--- config.mk ---
export PLATFORM = asap7
export DESIGN_NAME = torus_seed_ctrl
export DESIGN_NICKNAME = d
export VERILOG_FILES = /design/src/rtl/torus_seed_ctrl.sv
export SDC_FILE = /design/constraint.sdc
export NUM_CORES = 1
export LEC_CHECK = 0
export ABC_AREA = 1
export BUFFER_PORTS_ARGS = -buffer_cell BUFx4_ASAP7_75t_R
export CAP_MARGIN = 0
export CELL_PAD_IN_SITES_DETAIL_PLACEMENT = 1
export CELL_PAD_IN_SITES_GLOBAL_PLACEMENT = 1
export CORE_UTILIZATION = 39
export CORNER = BC
export DETAILED_ROUTE_END_ITERATION = 8
export PLACE_DENSITY_LB_ADDON = 0.05
export SKIP_LAST_GASP = 1
export SLEW_MARGIN = 15
export SYNTH_ARGS = -nofsm -noshare
export SYNTH_HDL_FRONTEND = slang
export SYNTH_SLANG_ARGS = --single-unit
--- constraint.sdc ---
# times in ps, capacitances in fF
create_clock -name clk -period 275 [get_ports clk]
set_clock_uncertainty 10 [all_clocks]
set_input_delay 13.75 -clock clk [delete_from_list [all_inputs] [get_ports clk]]
set_output_delay 13.75 -clock clk [all_outputs]
set_load 3 [all_outputs]
--- src/rtl/torus_seed_ctrl.sv ---
// -----------------------------------------------------------------------------
// torus_seed_ctrl
//   Loads the torus cell array through its serial load chain and paces the
//   generation stepping afterwards.
//
//   A load shifts W*H bits into the array on seed/seed_ena. Each load takes
//   its bits from one of three sources: the on-chip LFSR, all zeros, or
//   torus_last fed back into the chain. Feeding torus_last back leaves the
//   array content unchanged. During that recirculation the bits leaving the
//   chain are also published on scan_bit/scan_valid. After any load, single
//   cycle life_step pulses are issued every STEP_DIV enabled cycles.
//
// Ports
//   clk, rst_n      clock, synchronous active-low reset
//   cmd_valid       load command request
//   cmd_ready       command can be accepted this cycle (low while loading)
//   cmd_mode        0 = LFSR random, 1/3 = clear, 2 = recirculate
//   run_en          enables generation stepping once running
//   torus_last      last cell of the array load chain
//   seed            serial seed bit (0 when not shifting)
//   seed_ena        array shift enable
//   life_step       generation step pulse
//   busy            high while a load is shifting
//   scan_bit        bit leaving the array (valid with scan_valid)
//   scan_valid      scan_bit qualifier, only during recirculation
//   gen_count       generations stepped since last random/clear load
// -----------------------------------------------------------------------------
module torus_seed_ctrl #(
    parameter int unsigned TORUS_WIDTH  = 32,
    parameter int unsigned TORUS_HEIGHT = 32,
    parameter int unsigned STEP_DIV     = 1000000,
    parameter logic [15:0] LFSR_SEED    = 16'hACE1
) (
    input  logic        clk,
    input  logic        rst_n,
    input  logic        cmd_valid,
    output logic        cmd_ready,
    input  logic [1:0]  cmd_mode,
    input  logic        run_en,
    input  logic        torus_last,
    output logic        seed,
    output logic        seed_ena,
    output logic        life_step,
    output logic        busy,
    output logic        scan_bit,
    output logic        scan_valid,
    output logic [15:0] gen_count
);

    localparam int unsigned CELLS   = TORUS_WIDTH * TORUS_HEIGHT;
    localparam int unsigned CNT_W   = (CELLS > 1) ? $clog2(CELLS) : 1;
    localparam int unsigned DIV_W   = (STEP_DIV > 1) ? $clog2(STEP_DIV) : 1;
    localparam int unsigned LFSR_W  = 16;
    localparam int unsigned GEN_W   = 16;

    localparam logic [CNT_W-1:0] CNT_LAST = CNT_W'(CELLS - 1);
    localparam logic [DIV_W-1:0] DIV_LAST = DIV_W'(STEP_DIV - 1);

    localparam logic [1:0] MODE_RANDOM = 2'd0;
    localparam logic [1:0] MODE_RECIRC = 2'd2;

    typedef enum logic [1:0] {
        ST_IDLE = 2'd0,
        ST_LOAD = 2'd1,
        ST_RUN  = 2'd2
    } state_t;

    state_t             state_q,     state_d;
    logic [1:0]         mode_q,      mode_d;
    logic [LFSR_W-1:0]  lfsr_q,      lfsr_d;
    logic [CNT_W-1:0]   cnt_q,       cnt_d;
    logic [DIV_W-1:0]   div_q,       div_d;
    logic [GEN_W-1:0]   gen_q,       gen_d;
    logic               seed_ena_q,  seed_ena_d;
    logic               life_step_q, life_step_d;

    logic               lfsr_fb;
    logic               cmd_accept;

    // Fibonacci taps for x^16+x^14+x^13+x^11+1 in a right-shifting register
    assign lfsr_fb    = lfsr_q[0] ^ lfsr_q[2] ^ lfsr_q[3] ^ lfsr_q[5];

    assign cmd_ready  = (state_q != ST_LOAD);
    assign cmd_accept = cmd_valid & cmd_ready;

    // Next-state and registered-output logic
    always_comb begin
        state_d     = state_q;
        mode_d      = mode_q;
        lfsr_d      = lfsr_q;
        cnt_d       = cnt_q;
        div_d       = div_q;
        gen_d       = gen_q;
        seed_ena_d  = seed_ena_q;
        life_step_d = 1'b0;

        case (state_q)
            ST_LOAD: begin
                // LFSR advances only on cycles that actually shift a random bit
                if (mode_q == MODE_RANDOM) begin
                    lfsr_d = {lfsr_fb, lfsr_q[LFSR_W-1:1]};
                end
                if (cnt_q == CNT_LAST) begin
                    state_d    = ST_RUN;
                    cnt_d      = '0;
                    div_d      = '0;
                    seed_ena_d = 1'b0;
                end else begin
                    cnt_d = cnt_q + CNT_W'(1);
                end
            end

            default: begin
                // A new command wins over a step falling on the same cycle
                if (cmd_accept) begin
                    state_d    = ST_LOAD;
                    mode_d     = cmd_mode;
                    cnt_d      = '0;
                    seed_ena_d = 1'b1;
                    if (cmd_mode != MODE_RECIRC) begin
                        gen_d = '0;
                    end
                end else if ((state_q == ST_RUN) && run_en) begin
                    if (div_q == DIV_LAST) begin
                        div_d       = '0;
                        life_step_d = 1'b1;
                        gen_d       = gen_q + GEN_W'(1);
                    end else begin
                        div_d = div_q + DIV_W'(1);
                    end
                end
            end
        endcase
    end

    // State and output registers
    always_ff @(posedge clk) begin
        if (!rst_n) begin
            state_q     <= ST_IDLE;
            mode_q      <= MODE_RANDOM;
            lfsr_q      <= LFSR_SEED;
            cnt_q       <= '0;
            div_q       <= '0;
            gen_q       <= '0;
            seed_ena_q  <= 1'b0;
            life_step_q <= 1'b0;
        end else begin
            state_q     <= state_d;
            mode_q      <= mode_d;
            lfsr_q      <= lfsr_d;
            cnt_q       <= cnt_d;
            div_q       <= div_d;
            gen_q       <= gen_d;
            seed_ena_q  <= seed_ena_d;
            life_step_q <= life_step_d;
        end
    end

    // Serial seed source; forced low outside a shift so the array sees clean zeros
    always_comb begin
        seed = 1'b0;
        if (seed_ena_q) begin
            case (mode_q)
                MODE_RANDOM: seed = lfsr_q[0];
                MODE_RECIRC: seed = torus_last;
                default:     seed = 1'b0;
            endcase
        end
    end

    assign seed_ena   = seed_ena_q;
    assign busy       = seed_ena_q;
    assign life_step  = life_step_q;
    assign gen_count  = gen_q;
    assign scan_bit   = torus_last;
    assign scan_valid = seed_ena_q & (mode_q == MODE_RECIRC);

endmodule

# ---- Word level (Yosys, flattened, before mapping)
# Index checks and enable logic that the tools add are counted.
dict set report totals {
  input_bits 7
  register_bits 68
  wordCells 62
}
dict set report classes {
  addsub 3
  mux 21
  bitwise 8
  reduce_logical 12
  n_eq_ne 10
}
# cell count
set ops {}
lappend ops {{two-way mux 20 bit} 5}
lappend ops {{two-way mux 16 bit} 4}
lappend ops {{two-way mux 10 bit} 3}
lappend ops {{adder 20 x 1 -> 20 bit (second input constant)} 1}
lappend ops {{equality test 20 bit (second input constant)} 1}
lappend ops {{adder 16 x 1 -> 16 bit (second input constant)} 1}
lappend ops {{adder 10 x 1 -> 10 bit (second input constant)} 1}
lappend ops {{equality test 10 bit (second input constant)} 1}
lappend ops {{nonzero test 2 bit} 4}
lappend ops {{two-way mux 2 bit} 3}
lappend ops {{!= test 2 x 1 -> 1 bit (second input constant)} 3}
lappend ops {{AND reduction 2 bit} 3}
lappend ops {{two-way mux 1 bit} 5}
lappend ops {{equality test 2 bit (second input constant)} 2}
lappend ops {{!= test 2 bit (second input constant)} 2}
lappend ops {{AND reduction 4 bit} 1}
lappend ops {{OR reduction 4 bit} 1}
lappend ops {{NOT 1 bit} 3}
lappend ops {{AND reduction 3 bit} 1}
lappend ops {{bitwise XOR 1 bit} 3}
lappend ops {{bitwise AND 1 bit} 2}
lappend ops {{equality test 2 x 1 -> 1 bit (second input constant)} 1}
lappend ops {{zero test 2 bit} 1}
lappend ops {{case mux 1 bit (2 select lines)} 1}
lappend ops {{logical AND 1 bit} 1}

# ---- Logic depth before layout (Yosys ltp)
dict set report depth {
  word_depth 5
  ltp_mapped 10
}

# ---- Worst setup path after synthesis
# OpenSTA, ideal clock, no wires.
dict set report synth_timing {
  kind {reg-to-reg}
  from {register div_q[0]}
  to {register div_q[17]}
  arrival_ps 188.7
  setup_time_ps 13.9
  t_required_ps 251.1
  path_stages_with_launch 9
  path_slack_ps 62.4
  path_cell_list {DFFHQNx1 NOR2x2 NAND2x2 NOR2x1 NAND2x1 NOR2x1 NOR2x1 OAI21x1 AOI21x1}
}
dict set report synth_via {
  elab_chain_cells 5
  word_cells_on_any_way 6
}
# item line
set synth_rtl {}
lappend synth_rtl {{from (decl)} 72} ;# logic [DIV_W-1:0] div_q, div_d;
lappend synth_rtl {{from (signal assigned)} 152} ;# div_q <= div_d;
lappend synth_rtl {{adder 20 x 1 -> 20 bit or equality test 20 bit (tied branches)} {129, 124}}
lappend synth_rtl {{two-way mux 20 bit (*)} 124} ;# if (div_q == DIV_LAST) begin
lappend synth_rtl {{two-way mux 20 bit (*)} 123} ;# end else if ((state_q == ST_RUN) && run_en) begin
lappend synth_rtl {{two-way mux 20 bit (*)} 115} ;# if (cmd_accept) begin
lappend synth_rtl {{two-way mux 20 bit (*)} 97} ;# case (state_q)
# Every way passes the cells marked *; elsewhere a longest branch is shown, timed or not. The select of a mux whose other input is x is not followed.
# A chain may end at the register's enable or synchronous reset.

# ---- Final worst setup path
# Ends and elaborated chain as after synthesis.

==> impl_metrics.env <==
export IMPL_ys_seq_area_share_pct=33.4
export IMPL_row_count=45
export IMPL_cpPeakStageDelay_ps=51
export IMPL_wl_per_cell_um=1.81
export IMPL_irDropWorstVdd_mv=3.25
export IMPL_die_w_um=14.2
export IMPL_ys_types=28
export IMPL_status="complete, no violations"
export IMPL_max_slew_margin_pct=63.4
export IMPL_rrSetupSlack_ps=42
export IMPL_chipHeight_um=14.2
export IMPL_critPathTopFamily="simple AND/OR/NAND/NOR gates"
export IMPL_nNetsFinal=530
export IMPL_drc=0
export IMPL_power_leakage_nw=38.7
export IMPL_globalplace_congestion=0.534
export IMPL_crit_fanout=7
export IMPL_cp_slowest_cell="DFFHQNx1"
export IMPL_critPathMostFrequentCell="NOR2x1"
export IMPL_grt_setup_unrepaired="false"
export IMPL_initial_core_util_pct=39.4
export IMPL_layout_commonest_cell="NAND2x1"
export IMPL_yosys_area_share_simple_pct=34.0
export IMPL_period_share_pct=84.8
export IMPL_dieArea_um2=203
export IMPL_r2r_start="div_q[0]$_SDFFE_PN0P_"
export IMPL_fillCellCount=972
export IMPL_diodes=0
export IMPL_io_buffers=29
export IMPL_drt_iter0_drc=36
export IMPL_vias_per_cell=6.27
export IMPL_finalMaxSlewViolations=0
export IMPL_worstHoldStart="rst_n"
export IMPL_drive_gt1_share_pct=23.5
export IMPL_worst_path_buf_inv=0
export IMPL_synth_comb_area_leader="simple AND/OR/NAND/NOR gates"
export IMPL_clk_root_buffer_cell="BUFx4"
export IMPL_place_area_um2=63.2
export IMPL_yosys_warnings=1
export IMPL_worstRegToRegCells=8
export IMPL_gr_total_overflow=0
export IMPL_syn_area_um2=58.5
export IMPL_ys_ff_latch=67
export IMPL_final_cell_mix="NAND2x1, NOR2x1, DFFHQNx1"
export IMPL_hold_viol=0
export IMPL_wirelength_um=1120
export IMPL_tns_ps=0
export IMPL_synth_compound_area_share_pct=22.6
export IMPL_cts_tree="built"
export IMPL_io_pins=30
export IMPL_syn_area_per_cell_um2=0.120
export IMPL_first_pass_iters=4
export IMPL_whs_path_depth=4
export IMPL_hpwl_um=816
export IMPL_reg2reg_to="div_q[17]$_SDFFE_PN0P_"
export IMPL_critPathKind="reg2reg"
export IMPL_fin_hold_ws_ps=3.99
export IMPL_grt_max_degree=31
export IMPL_grt_usage_pct=7.25
export IMPL_maxCapViolations=0
export IMPL_critical_path_arrival_ps=258
export IMPL_area_growth_pct=11.7
export IMPL_hold_path_class="in2reg"
export IMPL_postLayoutCellArea_um2=65.3
export IMPL_post_cts_setup_buffer_count=0
export IMPL_cts_path_max_buffers=2
export IMPL_wl_m2_um=481
export IMPL_synth_fa_ha_area_share_pct=0
export IMPL_synthCells=486
export IMPL_fmax_mhz=4290
export IMPL_synthXorXnorAreaFrac_pct=2.47
export IMPL_required_ps=300
export IMPL_htree_levels=3
export IMPL_numCtsBuffers=9
export IMPL_grt_pass1_wl_um=1850
export IMPL_startpoint_type="flip-flop"
export IMPL_setup_viol=0
export IMPL_cts_sinks=67
export IMPL_dr_wl_m4_um=46
export IMPL_grt_pass1_vias=3958
export IMPL_via_count=3877
export IMPL_path_clk_slew_ps=19
export IMPL_setup_worst_path_end_class="flip-flop"
export IMPL_p_per_area_mw_per_mm2=11500
export IMPL_insertion_delay_ps=48
export IMPL_core_area_um2=148
export IMPL_syn_num_nets=493
export IMPL_worst_pin_slew_ps=117
export IMPL_wl_m3_um=562
export IMPL_crit_path_cell_trace="NOR2x2, NAND2x2, NOR2x1, NAND2x1, NOR2x1, NOR2x1, OAI21x1, AOI21x1"
export IMPL_drtAntennaViolNets=0
export IMPL_min_period_ps=233
export IMPL_hold_end="div_q[10]$_SDFFE_PN0P_"
[state kept, by name, summed over array words and instances (netlist names)]
| register | cells |
|---|---|
| div_q | 20 |
| gen_count | 16 |
| lfsr_q | 16 |
| cnt_q | 10 |
| mode_q | 2 |
| state_q | 2 |
| life_step | 1 |
[synthesized netlist by cell type (all sizes together)]
cell type / n / share of area (%)
AO32: 1 / 0.20
OA21: 20 / 3.5
AND3: 19 / 2.8
NAND2: 77 / 12
XNOR2: 3 / 0.82
OR3: 1 / 0.15
NOR2: 72 / 11
OAI22: 1 / 0.25
BUF: 18 / 2.5
AOI22: 1 / 0.25
NOR3: 6 / 1.6
OR4: 3 / 0.55
DFFHQN: 67 / 33
OAI21: 25 / 5.0
INV: 64 / 4.9
AO21: 23 / 3.4
XOR2: 6 / 1.6
AOI21: 46 / 9.2
AND4: 3 / 0.52
NAND3: 10 / 2.7
AND2: 16 / 2.4
OA211: 4 / 0.80
[report_power, final]
| part | total (W) | internal, W | switching (W) |
|---|---|---|---|
| Combinational | 0.000101 | 0.0000418 | 0.0000587 |
| Sequential | 0.000391 | 0.000381 | 0.0000103 |
| Clock | 0.000257 | 0.0000963 | 0.000161 |
[per-layer routing]
layer  GRT usage (%)  vias up  share of wire (%)
M5              2.29        0                2.7
M6                 0        0                  0
M7                 0        -                  0
M3              15.1      100                 50
M1                 -     1630                  -
M4              1.74       33                4.1
M2              15.9     2114                 43
[worst reg2reg max path, stage delays in order, from the launching register on]
cell	delay, ps
DFFHQNx1	51
NOR2x2	19
NAND2x2	24
NOR2x1	33
NAND2x1	34
NOR2x1	20
NOR2x1	12
OAI21x1	9
AOI21x1	10
[layout make-up]
type / count / area [um^2] / share of cell area (%)
Inverter: 64 / 2.87 / 4.40
Sequential cell: 67 / 19.5 / 29.9
Multi-Input combinational cell: 337 / 34.6 / 52.9
Tap cell: 90 / 2.62 / 4.02
Clock inverter: 7 / 0.642 / 0.982
Timing Repair Buffer: 44 / 4.16 / 6.36
Clock buffer: 9 / 0.919 / 1.41
[per-stage QoR]
stage / utilization [%] / total power [W] / std cells / setup WS [ps]
after global routing: 44.0 / 0.000769 / 618 / 31.8
after detailed placement: 42.6 / 0.000505 / 594 / 39.1
final: 44.0 / 0.000749 / 618 / 41.9
after floorplan: - / 0.000490 / 486 / 62.4
after global placement: 42.6 / 0.000504 / 594 / 42.3
after CTS: 44.0 / 0.000755 / 618 / 39.8
[how the worst max path moves through the flow]
stage	startpoint	to	slack, ps	depth (start not counted)
floorplan	div_q[0]$_SDFFE_PN0P_	div_q[17]$_SDFFE_PN0P_	62	8
global placement	state_q[0]$_SDFFE_PN0P_	gen_count[15]$_SDFFE_PN0P_	42	6
detailed placement	state_q[0]$_SDFFE_PN0P_	gen_count[15]$_SDFFE_PN0P_	39	6
CTS	div_q[0]$_SDFFE_PN0P_	div_q[17]$_SDFFE_PN0P_	40	8
global route	div_q[0]$_SDFFE_PN0P_	div_q[17]$_SDFFE_PN0P_	32	8
finish	div_q[0]$_SDFFE_PN0P_	div_q[17]$_SDFFE_PN0P_	42	8
[repair_timing]
item | 4_1_cts | 5_1_grt
endpoints found under the hold margin | 24 | 0
gates resized for setup | 0 | 0
hold buffers | 8 | 0
[cell families (layout without fill, tap and decap cells)]
| family | after synthesis | in the layout |
|---|---|---|
| AO/OA/AOI/OAI | 121 | 121 |
| buffers and inverters | 82 | 124 |
| XOR/XNOR | 9 | 9 |
| AND/OR/NAND/NOR | 207 | 207 |
| flip-flops | 67 | 67 |
No activity file was read; power rests on OpenSTA's default activity.
